<file path="config.mk">
export PLATFORM = ihp-sg13g2
export DESIGN_NAME = window_diff_flat
export DESIGN_NICKNAME = d
export VERILOG_FILES = /design/src/rtl/window_diff_if.sv /design/src/rtl/window_diff.sv /design/src/flat_wrapper.sv
export SDC_FILE = /design/constraint.sdc
export NUM_CORES = 2
export LEC_CHECK = 0
export BUFFER_PORTS_ARGS = -buffer_cell sg13g2_buf_2
export CAP_MARGIN = 10
export CORE_MARGIN = 20
export CORE_UTILIZATION = 65
export CTS_CLUSTER_SIZE = 5
export DETAILED_ROUTE_END_ITERATION = 10
export GPL_TIMING_DRIVEN = 0
export PLACE_DENSITY = 0.82
export SLEW_MARGIN = 20
export SYNTH_ARGS = -nofsm -noshare
export SYNTH_HDL_FRONTEND = slang
export SYNTH_SLANG_ARGS = --single-unit
</file>
<file path="constraint.sdc">
create_clock -name clk_i -period 6.2 [get_ports clk_i]
set_input_delay 0.62 -clock clk_i [delete_from_list [all_inputs] [get_ports clk_i]]
set_output_delay 0.62 -clock clk_i [all_outputs]
set_load 0.05 [all_outputs]
</file>
<file path="src/rtl/window_diff_if.sv">
// Pixel-in / difference-out bundle for window_diff.
// master: pixel source and result consumer. slave: the window_diff core.
interface window_diff_if;
   logic       en;
   logic [7:0] pix;
   logic [8:0] d1;
   logic [8:0] d2;
   logic [8:0] d3;
   logic [8:0] d4;
   logic [8:0] d5;
   logic       dv;
   logic       frame_done;

   modport master (
      output en, pix,
      input  d1, d2, d3, d4, d5, dv, frame_done
   );

   modport slave (
      input  en, pix,
      output d1, d2, d3, d4, d5, dv, frame_done
   );
endinterface

</file>
<file path="src/rtl/window_diff.sv">
// window_diff: 3x3 neighbourhood difference pre-stage for shiftscale.
// Buffers two lines of a raster pixel stream and, for every interior centre,
// emits registered C-N, C-S, C-W, C-E and C-diagonal-average differences.
// Optional feature macro: WINDOW_DIFF_DIAG_EN (diagonal average on d5;
// when undefined d5 is zero and the diagonal taps and adder are absent).
module window_diff #(
   parameter int IMG_W = 128,
   parameter int IMG_H = 128
) (
   input  logic         clk_i,
   input  logic         rst_i,
   window_diff_if.slave bus
);

   localparam int CW = (IMG_W > 1) ? $clog2(IMG_W) : 1;
   localparam int RW = (IMG_H > 1) ? $clog2(IMG_H) : 1;
   localparam logic [CW-1:0] COL_LAST = CW'(IMG_W - 1);
   localparam logic [RW-1:0] ROW_LAST = RW'(IMG_H - 1);

   // Unsigned 8-bit operands extended to 9-bit two's complement difference.
   function automatic logic [8:0] diff9(input logic [7:0] a, input logic [7:0] b);
      diff9 = {1'b0, a} - {1'b0, b};
   endfunction

   logic [CW-1:0] col_q, col_d;
   logic [RW-1:0] row_q, row_d;

   // lb1 holds the previous line, lb2 the line before that.
   logic [7:0] lb1_q [IMG_W];
   logic [7:0] lb2_q [IMG_W];
   logic [7:0] rd1_s;
   logic [7:0] rd2_s;

   // Column-delay taps: c1/w1 = line-1 at c-1/c-2, n2 = line-2 at c-1,
   // s0 = current line at c-1.
   logic [7:0] c1_q;
   logic [7:0] w1_q;
   logic [7:0] n2_q;
   logic [7:0] s0_q;

   logic [8:0] d1_q, d2_q, d3_q, d4_q, d5_q;
   logic [8:0] d1_d, d2_d, d3_d, d4_d, d5_d;
   logic       dv_q, dv_d;
   logic       fd_q, fd_d;
   logic       fire_s;
   logic       last_s;
   logic [8:0] d5_s;

   // Old contents of the current column: the write below lands after the read.
   assign rd1_s = lb1_q[col_q];
   assign rd2_s = lb2_q[col_q];

`ifdef WINDOW_DIFF_DIAG_EN
   logic [7:0] nw2_q;
   logic [7:0] sw0_q;
   logic [9:0] sum_s;

   // Diagonal average: NW, NE from line-2, SW, SE from the current line.
   always_comb begin
      sum_s = {2'b00, nw2_q} + {2'b00, rd2_s} + {2'b00, sw0_q} + {2'b00, bus.pix};
      d5_s  = diff9(c1_q, sum_s[9:2]);
   end

   // Second-column diagonal taps, advanced only on accepted pixels.
   always_ff @(posedge clk_i) begin
      if (bus.en && !rst_i) begin
         nw2_q <= n2_q;
         sw0_q <= s0_q;
      end
   end
`else
   assign d5_s = 9'd0;
`endif

   // Raster position counters, frozen while en is low.
   always_comb begin
      col_d = col_q;
      row_d = row_q;
      if (bus.en) begin
         if (col_q == COL_LAST) begin
            col_d = {CW{1'b0}};
            if (row_q == ROW_LAST) begin
               row_d = {RW{1'b0}};
            end else begin
               row_d = row_q + RW'(1);
            end
         end else begin
            col_d = col_q + CW'(1);
            row_d = row_q;
         end
      end else begin
         col_d = col_q;
         row_d = row_q;
      end
   end

   // A window completes on an accepted pixel at row >= 2 and col >= 2 only.
   assign fire_s = bus.en && (row_q >= RW'(2)) && (col_q >= CW'(2));
   assign last_s = (row_q == ROW_LAST) && (col_q == COL_LAST);

   // Next output values: fresh differences on a completed window, else hold.
   always_comb begin
      d1_d = d1_q;
      d2_d = d2_q;
      d3_d = d3_q;
      d4_d = d4_q;
      d5_d = d5_q;
      dv_d = 1'b0;
      fd_d = 1'b0;
      if (fire_s) begin
         d1_d = diff9(c1_q, n2_q);
         d2_d = diff9(c1_q, s0_q);
         d3_d = diff9(c1_q, w1_q);
         d4_d = diff9(c1_q, rd1_s);
         d5_d = d5_s;
         dv_d = 1'b1;
         fd_d = last_s;
      end else begin
         dv_d = 1'b0;
         fd_d = 1'b0;
      end
   end

   // Counter and output registers with synchronous reset.
   always_ff @(posedge clk_i) begin
      if (rst_i) begin
         col_q <= {CW{1'b0}};
         row_q <= {RW{1'b0}};
         d1_q  <= 9'd0;
         d2_q  <= 9'd0;
         d3_q  <= 9'd0;
         d4_q  <= 9'd0;
         d5_q  <= 9'd0;
         dv_q  <= 1'b0;
         fd_q  <= 1'b0;
      end else begin
         col_q <= col_d;
         row_q <= row_d;
         d1_q  <= d1_d;
         d2_q  <= d2_d;
         d3_q  <= d3_d;
         d4_q  <= d4_d;
         d5_q  <= d5_d;
         dv_q  <= dv_d;
         fd_q  <= fd_d;
      end
   end

   // Line buffers and column taps; contents need no reset since dv masks them.
   always_ff @(posedge clk_i) begin
      if (bus.en && !rst_i) begin
         lb1_q[col_q] <= bus.pix;
         lb2_q[col_q] <= rd1_s;
         c1_q         <= rd1_s;
         w1_q         <= c1_q;
         n2_q         <= rd2_s;
         s0_q         <= bus.pix;
      end
   end

   assign bus.d1         = d1_q;
   assign bus.d2         = d2_q;
   assign bus.d3         = d3_q;
   assign bus.d4         = d4_q;
   assign bus.d5         = d5_q;
   assign bus.dv         = dv_q;
   assign bus.frame_done = fd_q;

endmodule
</file>
<file path="src/flat_wrapper.sv">
// flat-port wrapper written by rule: the top's interface ports become plain ports
module window_diff_flat 
#(
   parameter int IMG_W = 128,
   parameter int IMG_H = 128
)
  (clk_i, rst_i, bus_en, bus_pix, bus_d1, bus_d2, bus_d3, bus_d4, bus_d5, bus_dv, bus_frame_done);
  window_diff_if bus_i ();
  input  logic clk_i;
  input  logic rst_i;
  input wire logic [$bits(bus_i.en)-1:0] bus_en;
  input wire logic [$bits(bus_i.pix)-1:0] bus_pix;
  output wire logic [$bits(bus_i.d1)-1:0] bus_d1;
  output wire logic [$bits(bus_i.d2)-1:0] bus_d2;
  output wire logic [$bits(bus_i.d3)-1:0] bus_d3;
  output wire logic [$bits(bus_i.d4)-1:0] bus_d4;
  output wire logic [$bits(bus_i.d5)-1:0] bus_d5;
  output wire logic [$bits(bus_i.dv)-1:0] bus_dv;
  output wire logic [$bits(bus_i.frame_done)-1:0] bus_frame_done;
  assign bus_i.en = bus_en;
  assign bus_i.pix = bus_pix;
  assign bus_d1 = bus_i.d1;
  assign bus_d2 = bus_i.d2;
  assign bus_d3 = bus_i.d3;
  assign bus_d4 = bus_i.d4;
  assign bus_d5 = bus_i.d5;
  assign bus_dv = bus_i.dv;
  assign bus_frame_done = bus_i.frame_done;
  window_diff #(.IMG_W(IMG_W), .IMG_H(IMG_H)) u_core (.clk_i(clk_i), .rst_i(rst_i), .bus(bus_i));
endmodule
</file>
<file path="ihp-sg13g2_excerpts/config.mk">
# From ihp-sg13g2/config.mk (excerpt)
# A value set with ?= is a default, which the design's own settings replace.
export DONT_USE_CELLS += \
sg13g2_lgcp_1 \
sg13g2_sighold \
sg13g2_slgcp_1 \
sg13g2_dfrbp_2
export CORE_MARGIN ?= 17.5
export PLACE_DENSITY ?= 0.65
export MIN_ROUTING_LAYER    ?= Metal2
export MAX_ROUTING_LAYER    ?= Metal5
</file>
<file path="ihp-sg13g2_excerpts/tech.lef">
# From ihp-sg13g2/lef/sg13g2_tech.lef (excerpt)
LAYER Metal2
  TYPE ROUTING ;
  DIRECTION VERTICAL ;
  PITCH 0.48 ;
  WIDTH 0.20 ;
END Metal2
LAYER Metal3
  TYPE ROUTING ;
  DIRECTION HORIZONTAL ;
  PITCH 0.42 ;
  WIDTH 0.20 ;
END Metal3
LAYER Metal4
  TYPE ROUTING ;
  DIRECTION VERTICAL ;
  PITCH 0.48 ;
  WIDTH 0.20 ;
END Metal4
LAYER Metal5
  TYPE ROUTING ;
  DIRECTION HORIZONTAL ;
  PITCH 0.42 ;
  WIDTH 0.20 ;
END Metal5
# From ihp-sg13g2/lef/sg13g2_stdcell.lef (excerpt)
SITE CoreSite
  CLASS CORE ;
  SIZE 0.48 BY 3.78 ;
END CoreSite
</file>
<file path="ihp-sg13g2_excerpts/setRC.tcl">
# From ihp-sg13g2/setRC.tcl (excerpt)
# Resistance in kohm and capacitance in pF, per um of wire. Final timing uses extracted values instead.
set_layer_rc -layer Metal2 -resistance 2.53519E-03 -capacitance 1.69121E-04
set_layer_rc -layer Metal3 -resistance 1.54329E-03 -capacitance 1.82832E-04
set_layer_rc -layer Metal4 -resistance 6.31424E-04 -capacitance 1.66454E-04
set_layer_rc -layer Metal5 -resistance 6.84051E-04 -capacitance 8.57431E-05
set_wire_rc -signal -resistance 2.07259E-03 -capacitance 1.73072E-04
set_wire_rc -clock -resistance 2.48603E-03 -capacitance 1.44812E-04
</file>
<file path="ihp-sg13g2_excerpts/cells.lib">
/* Excerpt of the cell library that the flow read, with its values unchanged. Cells: for some kinds
   of gate, the type with the most total area after synthesis. Some cells of the worst setup path
   after layout are included. Delay tables are given for some arcs of that path. Everything else is
   left out. */
/* ihp-sg13g2/lib/sg13g2_stdcell_typ_1p20V_25C.lib */
library (sg13g2_stdcell_typ_1p20V_25C) {
  delay_model : table_lookup;
  capacitive_load_unit (1,pf);
  leakage_power_unit : "1pW";
  time_unit : "1ns";
  voltage_unit : "1V";
  input_threshold_pct_fall : 50;
  input_threshold_pct_rise : 50;
  nom_temperature : 25;
  nom_voltage : 1.2;
  output_threshold_pct_fall : 50;
  output_threshold_pct_rise : 50;
  slew_lower_threshold_pct_fall : 20;
  slew_lower_threshold_pct_rise : 20;
  slew_upper_threshold_pct_fall : 80;
  slew_upper_threshold_pct_rise : 80;
  operating_conditions (sg13g2_stdcell_typ_1p20V_25C) {
    process : 1;
    temperature : 25;
    voltage : 1.2;
  }
  lu_table_template (TIMING_DELAY_7x7ds1) {
    variable_1 : input_net_transition;
    variable_2 : total_output_net_capacitance;
  }
  cell (sg13g2_buf_2) {
    area : 9.072;
    pin (X) {
      direction : "output";
      function : "A";
      timing () {
        related_pin : "A";
        timing_sense : positive_unate;
        timing_type : combinational;
        cell_rise (TIMING_DELAY_7x7ds1) {
          index_1 ("0.0186, 0.0966, 0.174, 0.3294, 0.6408, 1.263, 2.5074");
          index_2 ("0.001, 0.0468, 0.078, 0.1296, 0.216, 0.36, 0.6");
          values ( \
            "0.0560683, 0.126202, 0.169967, 0.241918, 0.362315, 0.562233, 0.895548", \
            "0.0935084, 0.164723, 0.20844, 0.280341, 0.400506, 0.601202, 0.934418", \
            "0.117733, 0.190429, 0.234213, 0.306203, 0.42641, 0.626761, 0.960431", \
            "0.152792, 0.229717, 0.272788, 0.344359, 0.46425, 0.664215, 0.997503", \
            "0.200937, 0.287749, 0.330368, 0.401223, 0.520785, 0.719891, 1.05289", \
            "0.26609, 0.368462, 0.411913, 0.48229, 0.601108, 0.800279, 1.13212", \
            "0.354724, 0.48041, 0.528316, 0.600564, 0.719995, 0.917843, 1.24889" \
          );
        }
      }
    }
    pin (A) {
      direction : "input";
      capacitance : 0.00261926;
      rise_capacitance : 0.002663;
      fall_capacitance : 0.00257552;
    }
  }
  cell (sg13g2_dfrbpq_1) {
    area : 48.9888;
    cell_leakage_power : 510.516;
    pin (Q) {
      direction : "output";
      function : "IQ";
    }
    pin (CLK) {
      direction : "input";
      capacitance : 0.00276968;
      rise_capacitance : 0.00296935;
      fall_capacitance : 0.00253673;
    }
    pin (D) {
      direction : "input";
      capacitance : 0.00141962;
      rise_capacitance : 0.00140953;
      fall_capacitance : 0.00142972;
    }
    pin (RESET_B) {
      direction : "input";
      capacitance : 0.00508666;
      rise_capacitance : 0.00509659;
      fall_capacitance : 0.00507838;
    }
    ff (IQ,IQN) {
      clear : "RESET_B'";
      clocked_on : "CLK";
      next_state : "D";
    }
  }
  cell (sg13g2_mux2_1) {
    area : 18.144;
    cell_leakage_power : 246.339;
    pin (X) {
      direction : "output";
      function : "(!S*A0)+(S*A1)";
    }
    pin (A0) {
      direction : "input";
      capacitance : 0.00278055;
      rise_capacitance : 0.00282301;
      fall_capacitance : 0.00273808;
    }
    pin (A1) {
      direction : "input";
      capacitance : 0.00288461;
      rise_capacitance : 0.0029269;
      fall_capacitance : 0.00284232;
    }
    pin (S) {
      direction : "input";
      capacitance : 0.00505031;
      rise_capacitance : 0.00509659;
      fall_capacitance : 0.00500403;
    }
  }
  cell (sg13g2_nand4_1) {
    area : 10.8864;
    pin (Y) {
      direction : "output";
      function : "!(A*B*C*D)";
      timing () {
        related_pin : "B";
        timing_sense : negative_unate;
        timing_type : combinational;
        cell_fall (TIMING_DELAY_7x7ds1) {
          index_1 ("0.0186, 0.0966, 0.174, 0.3294, 0.6408, 1.263, 2.5074");
          index_2 ("0.001, 0.0234, 0.039, 0.0648, 0.108, 0.18, 0.3");
          values ( \
            "0.0712232, 0.249198, 0.371532, 0.573904, 0.912287, 1.4768, 2.41725", \
            "0.0971045, 0.281225, 0.404159, 0.607289, 0.945852, 1.51009, 2.45048", \
            "0.115536, 0.311595, 0.435433, 0.638403, 0.97753, 1.54208, 2.48256", \
            "0.142168, 0.366828, 0.495835, 0.701153, 1.0408, 1.60588, 2.54714", \
            "0.179651, 0.458491, 0.602686, 0.821321, 1.16821, 1.73442, 2.67545", \
            "0.235331, 0.597597, 0.774187, 1.02576, 1.4034, 1.98936, 2.93715", \
            "0.322433, 0.80121, 1.02814, 1.34115, 1.78887, 2.44142, 3.4374" \
          );
        }
      }
    }
    pin (A) {
      direction : "input";
      capacitance : 0.00287103;
      rise_capacitance : 0.00290247;
      fall_capacitance : 0.00283958;
    }
    pin (B) {
      direction : "input";
      capacitance : 0.00301034;
      rise_capacitance : 0.00310698;
      fall_capacitance : 0.00291369;
    }
    pin (C) {
      direction : "input";
      capacitance : 0.00302907;
      rise_capacitance : 0.00313842;
      fall_capacitance : 0.00291972;
    }
    pin (D) {
      direction : "input";
      capacitance : 0.00299934;
      rise_capacitance : 0.00312127;
      fall_capacitance : 0.00287742;
    }
  }
  cell (sg13g2_nor3_1) {
    area : 9.072;
    pin (Y) {
      direction : "output";
      function : "!(A+B+C)";
      timing () {
        related_pin : "A";
        timing_sense : negative_unate;
        timing_type : combinational;
        cell_rise (TIMING_DELAY_7x7ds1) {
          index_1 ("0.0186, 0.0966, 0.174, 0.3294, 0.6408, 1.263, 2.5074");
          index_2 ("0.001, 0.0234, 0.039, 0.0648, 0.108, 0.18, 0.3");
          values ( \
            "0.0767666, 0.275602, 0.412142, 0.637529, 1.01487, 1.64369, 2.69153", \
            "0.10234, 0.302984, 0.439952, 0.666129, 1.04405, 1.67329, 2.72087", \
            "0.117871, 0.324683, 0.461865, 0.68812, 1.06613, 1.6956, 2.74491", \
            "0.138629, 0.36402, 0.503558, 0.730314, 1.10864, 1.73853, 2.78774", \
            "0.162883, 0.429912, 0.579687, 0.813857, 1.19485, 1.82446, 2.87327", \
            "0.189889, 0.530382, 0.701577, 0.958264, 1.3575, 1.99605, 3.04455", \
            "0.23146, 0.67351, 0.885641, 1.18532, 1.63072, 2.31122, 3.38852" \
          );
        }
      }
    }
    pin (A) {
      direction : "input";
      capacitance : 0.00301098;
      rise_capacitance : 0.00297013;
      fall_capacitance : 0.00305182;
    }
    pin (B) {
      direction : "input";
      capacitance : 0.00302226;
      rise_capacitance : 0.00301265;
      fall_capacitance : 0.00303188;
    }
    pin (C) {
      direction : "input";
      capacitance : 0.00289876;
      rise_capacitance : 0.00297618;
      fall_capacitance : 0.00282134;
    }
  }
  cell (sg13g2_o21ai_1) {
    area : 9.072;
    cell_leakage_power : 126.64;
    pin (Y) {
      direction : "output";
      function : "!((A1+A2)*B1)";
    }
    pin (A1) {
      direction : "input";
      capacitance : 0.00337155;
      rise_capacitance : 0.00346418;
      fall_capacitance : 0.00327892;
    }
    pin (A2) {
      direction : "input";
      capacitance : 0.0033406;
      rise_capacitance : 0.00352754;
      fall_capacitance : 0.00315366;
    }
    pin (B1) {
      direction : "input";
      capacitance : 0.00320963;
      rise_capacitance : 0.00329962;
      fall_capacitance : 0.00311964;
    }
  }
}
</file>
# ---- Word-level counts from Yosys, hierarchy flattened
# Memories as Yosys holds them, arrays and structs flattened. A register that Yosys moved wholly into a read port is not among the register bits.
# Index checks and enable logic that the tools add are counted.
dict set report totals {
  input_bits 11
  word_cells 38
  ram_bits 2048
  regBits 76
  mem_count 2
  output_inout_bits 47
}
dict set report classes {
  n_bitwise 1
  addsub 6
  reduce_logical 7
  n_mux 7
  eq_ne 2
  order_cmp 2
}
# memory words width rd rd_ports_with_merged_regs write_ports line_no
set mem_list {}
lappend mem_list {u_core.lb1_q 128 8 1 1 1 window_diff.sv:29} ;# logic [7:0] lb1_q [IMG_W];
lappend mem_list {u_core.lb2_q 128 8 1 1 1 window_diff.sv:30} ;# logic [7:0] lb2_q [IMG_W];
# operator count
set ops {}
lappend ops {{$sub 8x8->9} 4}
lappend ops {{$mux 7} 4}
lappend ops {{$add 7x1->7 const B} 2}
lappend ops {{$eq 7x7->1 const B} 2}
lappend ops {{$ge 7x2->1 const B} 2}
lappend ops {{$logic_and 1x1->1} 4}
lappend ops {{$mux 1} 3}
lappend ops {{$reduce_and 2->1} 1}
lappend ops {{$reduce_or 2->1} 1}
lappend ops {{$logic_not 1->1} 1}
lappend ops {{$not 1->1} 1}

# ---- Depth between registers and ports, before layout
dict set report depth {
  word_depth 5
  mapped_depth 19
  mapped_depth_nobuf 12
}

# ---- Worst setup path after synthesis
# No wires, ideal clock.
dict set report synth_timing {
  kind {register to register}
  from {register with a tool-made name}
  to {register u_core.d4_q[7] (netlist: u_core.bus.d4[7])}
  path_buffers 6
  arrival_time_ps 2054
  setup_slack_ps 4019
  path_stages_with_launch 17
  setup_time_ps 126
  required_time_ps 6074
  synth_period_minus_slack_ps 2181
  cell_sequence {dfrbpq_1 -> buf_16 -> buf_16 -> buf_16 -> buf_4 -> mux4_1 -> mux4_1 -> mux4_1 -> o21ai_1 -> buf_4 -> nor2_1 -> a221oi_1 -> buf_4 -> a21oi_2 -> nor2_2 -> mux2_1 -> a21oi_1}
}
# item line_no
set synth_rtl {}
lappend synth_rtl {{end signal: assignment} window_diff.sv:132} ;# d4_q <= 9'd0;
lappend synth_rtl {{end signal: assignment} window_diff.sv:142} ;# d4_q <= d4_d;
lappend synth_rtl {{end: declaration} window_diff.sv:41} ;# logic [8:0] d1_q, d2_q, d3_q, d4_q, d5_q;

# ---- The excerpt's cells in the synthesized netlist
# cell_type count area_um2
set synth_cells_by_type {}
lappend synth_cells_by_type {dfrbpq_1 2139 104787.0}
lappend synth_cells_by_type {mux2_1 1300 23587.2}
lappend synth_cells_by_type {o21ai_1 1178 10686.8}
lappend synth_cells_by_type {buf_2 298 2703.5}
lappend synth_cells_by_type {nor3_1 35 317.5}
lappend synth_cells_by_type {nand4_1 15 163.3}
lappend synth_cells_by_type {{types not in the excerpt (32)} 3255 40064.3}
lappend synth_cells_by_type {total 8220 182309.6}

# ---- Cell delays on the worst setup path of the routed design
# Loads are pin plus wire capacitance. Wire resistance can move a delay away from a plain table lookup.
dict set report layout_launch {
  kind {register to register}
  launch_clock_arrival_ns 0.4660
}
# cell_type arc edge_in_out input_wire_delay_ns input_slew_ns load_pF cell_delay_ns
set layout_path_arcs {}
lappend layout_path_arcs {dfrbpq_1 {CLK to Q} {rise to rise} 0.0000 0.0227 0.0099 0.1842}
lappend layout_path_arcs {buf_2 {A to X} {rise to rise} 0.0001 0.0497 0.0247 0.1074}
lappend layout_path_arcs {buf_1 {A to X} {rise to rise} 0.0002 0.0604 0.1237 0.4094}
lappend layout_path_arcs {buf_2 {A to X} {rise to rise} 0.0026 0.5045 0.0841 0.3108}
lappend layout_path_arcs {buf_1 {A to X} {rise to rise} 0.0003 0.1788 0.1671 0.5677}
lappend layout_path_arcs {buf_4 {A to X} {rise to rise} 0.0057 0.6792 0.0924 0.3434}
lappend layout_path_arcs {buf_2 {A to X} {rise to rise} 0.0023 0.1275 0.1730 0.3466}
lappend layout_path_arcs {buf_4 {A to X} {rise to rise} 0.0074 0.3547 0.1091 0.2807}
lappend layout_path_arcs {buf_2 {A to X} {rise to rise} 0.0064 0.1253 0.1614 0.3293}
lappend layout_path_arcs {buf_2 {A to X} {rise to rise} 0.0027 0.3327 0.0984 0.2968}
lappend layout_path_arcs {buf_2 {A to X} {rise to rise} 0.0003 0.2069 0.1546 0.3372}
lappend layout_path_arcs {buf_4 {A to X} {rise to rise} 0.0171 0.3214 0.0804 0.2520}
lappend layout_path_arcs {buf_1 {A to X} {rise to rise} 0.0016 0.1043 0.1520 0.5070}
lappend layout_path_arcs {nor2_1 {A to Y} {rise to fall} 0.0065 0.6179 0.0045 0.1392}
lappend layout_path_arcs {o21ai_1 {A2 to Y} {fall to rise} 0.0000 0.1085 0.0666 0.5517}
lappend layout_path_arcs {nand4_1 {B to Y} {rise to fall} 0.0057 0.6678 0.0336 0.5587}
lappend layout_path_arcs {nor3_1 {A to Y} {fall to rise} 0.0016 0.4572 0.0360 0.5067}
lappend layout_path_arcs {a22oi_1 {B1 to Y} {rise to fall} 0.0018 0.4919 0.0028 0.1305}
dict set report layout_capture {
  arrival_time_ns 6.6876
  required_time_ns 6.5132
  setup_slack_ns -0.1744
}

==> reports/qor.csv <==
metric;value;unit
drc violations;0;
FF+latch count, synth;2139;
H-tree levels;6;
Final Skew;20.9;ps
die extent in x;570;microns
worst-path fanout max;8;
Power Total;40.0;mW
Worst-path clk slew;20;ps
startpoint types;register;
die area;324000;sq um
CTS tree;built;
# Taps;0;
Mapped Area;182000;sq um
fraction of layout cells with a size suffix above 1;8.80;%
status;finished with violations;
critical setup path kind;reg2reg;
Max Cap Violations;0;
drt total wl;614;mm
first-pass GRT wire length;815;mm
Die Y;570;microns
fmax;157;MHz
mean number of vias per cell;7.37;
Primary FF master, synth;dfrbpq_1;
GRT Util Overall;23.4;%
post-synth top area cell;dfrbpq_1;
Yosys top cell area share;57.5;%
hold slack;282;ps
total power per unit cell area;176;nW/um^2
starting density of the core;65.5;%
crit path DAT;6690;ps
count of different cell masters after synthesis;38;
drt first pass iters;8;
Final Cell Area;227000;sq um
worst hold path type;reg2reg;
clock latency on the worst-skew pair;470;ps
Relative slew margins;60.4;%
synthesis-to-layout area growth;24.6;%
Core Area;278000;sq um
Slew Limit Fails;0;
post-synthesis sequential area ratio;57.5;%
final worst slack;-174;ps
endpoints failing setup;1;
failing checks;max-fanout violations, negative setup slack;
initial DRC count;11400;
largest net degree at the start of global routing;17;
HPWL Detailed;472;mm
Synth area leaders;dfrbpq_1, mux2_1, mux4_1;
Synthesis Warnings;1;
Max Root-Sink Buffers;4;
DR vias;85400;
Fillers;8979;
Post-Syn Instances;8220;
Static Leak;5140;nW
Site Rows;139;
area of the multi-input gates;67900;sq um
Top Ports;58;
dpl cell area;203000;sq um
Overflow after GRT;0;
crit share post-route;103;%
maximum vdd drop;0.00696;V
RePlAce Congestion;0.698;
syn avg cell area;22.2;sq um
vias in the first global route;79200;
WL/cell;52.9;microns
critical path required time;6510;ps
clk root buf;buf_16;
pre-CTS setup slack;-480;ps
Least-Margin Pin Slew;993;ps
Final Critical Period;6370;ps
port bufs;38;
crit end category;register;
unrepaired setup endpoints after global routing;false;
Sink Count;2139;
Nets;11600;
Final ANT Viol Nets;0;
max-fanout violation count;1;
number of CTS-inserted buffers;509;
initial antenna violation count;7;
setup TNS;-174;ps
FF+latch area;105000;sq um
final number of hold-violating endpoints;0;
-- layout make-up --
class | count | area share [%]
multi-input cells | 5054 | 29.9
inverters | 38 | 0.0927
diodes | 2 | 0.00479
flip-flops and latches | 2139 | 46.1
tie cells | 2148 | 6.86
clock buffers | 529 | 10.6
plain buffers | 987 | 4.13
repair buffers | 702 | 2.28
clock inverters | 1 | 0.00240
-- per-stage QoR --
stage	std cells	util, %
3_3_place_gp	10400	71.3
4_1_cts	11600	81.6
6_report	11600	81.6
2_1_floorplan	10400	-
3_5_place_dp	11100	73.0
5_1_grt	11600	81.6
-- critical path: stages (launching register included) --
cell and delay, ps:
dfrbpq_1 180, buf_2 110, buf_1 410, buf_2 310, buf_1 570, buf_4 340, buf_2 350, buf_4 280
buf_2 330, buf_2 300, buf_2 340, buf_4 250, buf_1 510, nor2_1 140, o21ai_1 550, nand4_1 560
nor3_1 510, a22oi_1 130
-- flip-flops by register name, summed over array words and instances, names as in the netlist, named ones only --
signal / count
u_core.bus.d1: 9
u_core.bus.d2: 9
u_core.bus.d3: 9
u_core.bus.d4: 9
u_core.bus.dv: 1
u_core.bus.frame_done: 1
u_core.c1_q: 8
u_core.col_q: 7
u_core.lb1_q: 1024
u_core.lb2_q: 1024
u_core.n2_q: 8
u_core.row_q: 7
u_core.s0_q: 8
u_core.w1_q: 8
-- layer usage --
metal   wire, microns  track usage (%)
Metal5          15000             1.13
Metal4         113000             10.6
Metal3         245000             34.7
Metal2         240000             49.7
-- cells in the mapped netlist (9+ instances only) --
master and instances:
dfrbpq_1 2139, mux2_1 1300, nand2_1 1268, o21ai_1 1178, buf_1 565, mux4_1 402, buf_2 298, nor2_1 232
a22oi_1 178, a21oi_1 123, a221oi_1 76, buf_4 64, buf_8 49, xnor2_1 47, and2_1 38, inv_1 36
nor3_1 35, nand2b_1 34, nand3_1 30, xor2_1 19, nand4_1 15, nor2b_1 13, buf_16 11, nor4_1 11
a21oi_2 10, or2_1 10, a21o_1 9
-- report_power, final --
part,total [mW],internal (mW),switching [mW]
clock,17.6,12.4,5.19
combinational,3.33,1.04,2.29
sequential,19.1,19.0,0.0889
-- repair_timing --
| action | 4_1_cts | 5_1_grt |
|---|---|---|
| endpoints found under the hold margin | 0 | 0 |
| setup buffers | 0 | 0 |
| hold buffers | 0 | 0 |
| gates resized for setup | 8 | 5 |
| endpoints found under the setup margin | 258 | 47 |
-- cells in the final DEF (no fill, tap or decap), drive strengths merged --
| cell type | instances |
|---|---|
| and3 | 7 |
| nor4 | 11 |
| tielo | 9 |
| nand4 | 15 |
| nor2 | 234 |
| a21o | 9 |
| nor2b | 13 |
| a22oi | 178 |
| nor3 | 36 |
| a21oi | 133 |
| tiehi | 2139 |
| or4 | 3 |
| mux4 | 402 |
| buf | 2218 |
| and4 | 1 |
| xor2 | 19 |
| nand3 | 30 |
| nand2b | 34 |
| and2 | 38 |
| mux2 | 1300 |
| nand2 | 1272 |
| dfrbpq | 2139 |
| nand3b | 6 |
| xnor2 | 47 |
| o21ai | 1178 |
| a221oi | 76 |
| inv | 39 |
| antennanp | 2 |
| or2 | 10 |
| or3 | 2 |
-- final timing paths --
kind / startpoint / to / slack, ps / cells after the start
setup / recovery: u_core.col_q[2]$_SDFFE_PP0P_ / u_core.n2_q[6]$_DFFE_PP_ / -170 / 17
hold / removal: u_core.lb2_q[97][1]$_DFFE_PP_ / u_core.lb2_q[97][1]$_DFFE_PP_ / 280 / 2
setup reg to reg: u_core.col_q[2]$_SDFFE_PP0P_ / u_core.n2_q[6]$_DFFE_PP_ / -170 / 17
hold reg to reg: u_core.lb2_q[97][1]$_DFFE_PP_ / u_core.lb2_q[97][1]$_DFFE_PP_ / 280 / 2
-- logic make-up after synthesis --
kind of cell	count (synthesis)	synth area share, %
AOI/OAI and AO/OA	1574	8.28
xor gates and xnor gates	66	0.525
buffers and inverters	1025	5.26
DFF	2139	57.5
muxes	1702	21.3
other	2	0.00796
and+or+nand+nor	1712	7.10
No activity file was read; power rests on OpenSTA's default activity.
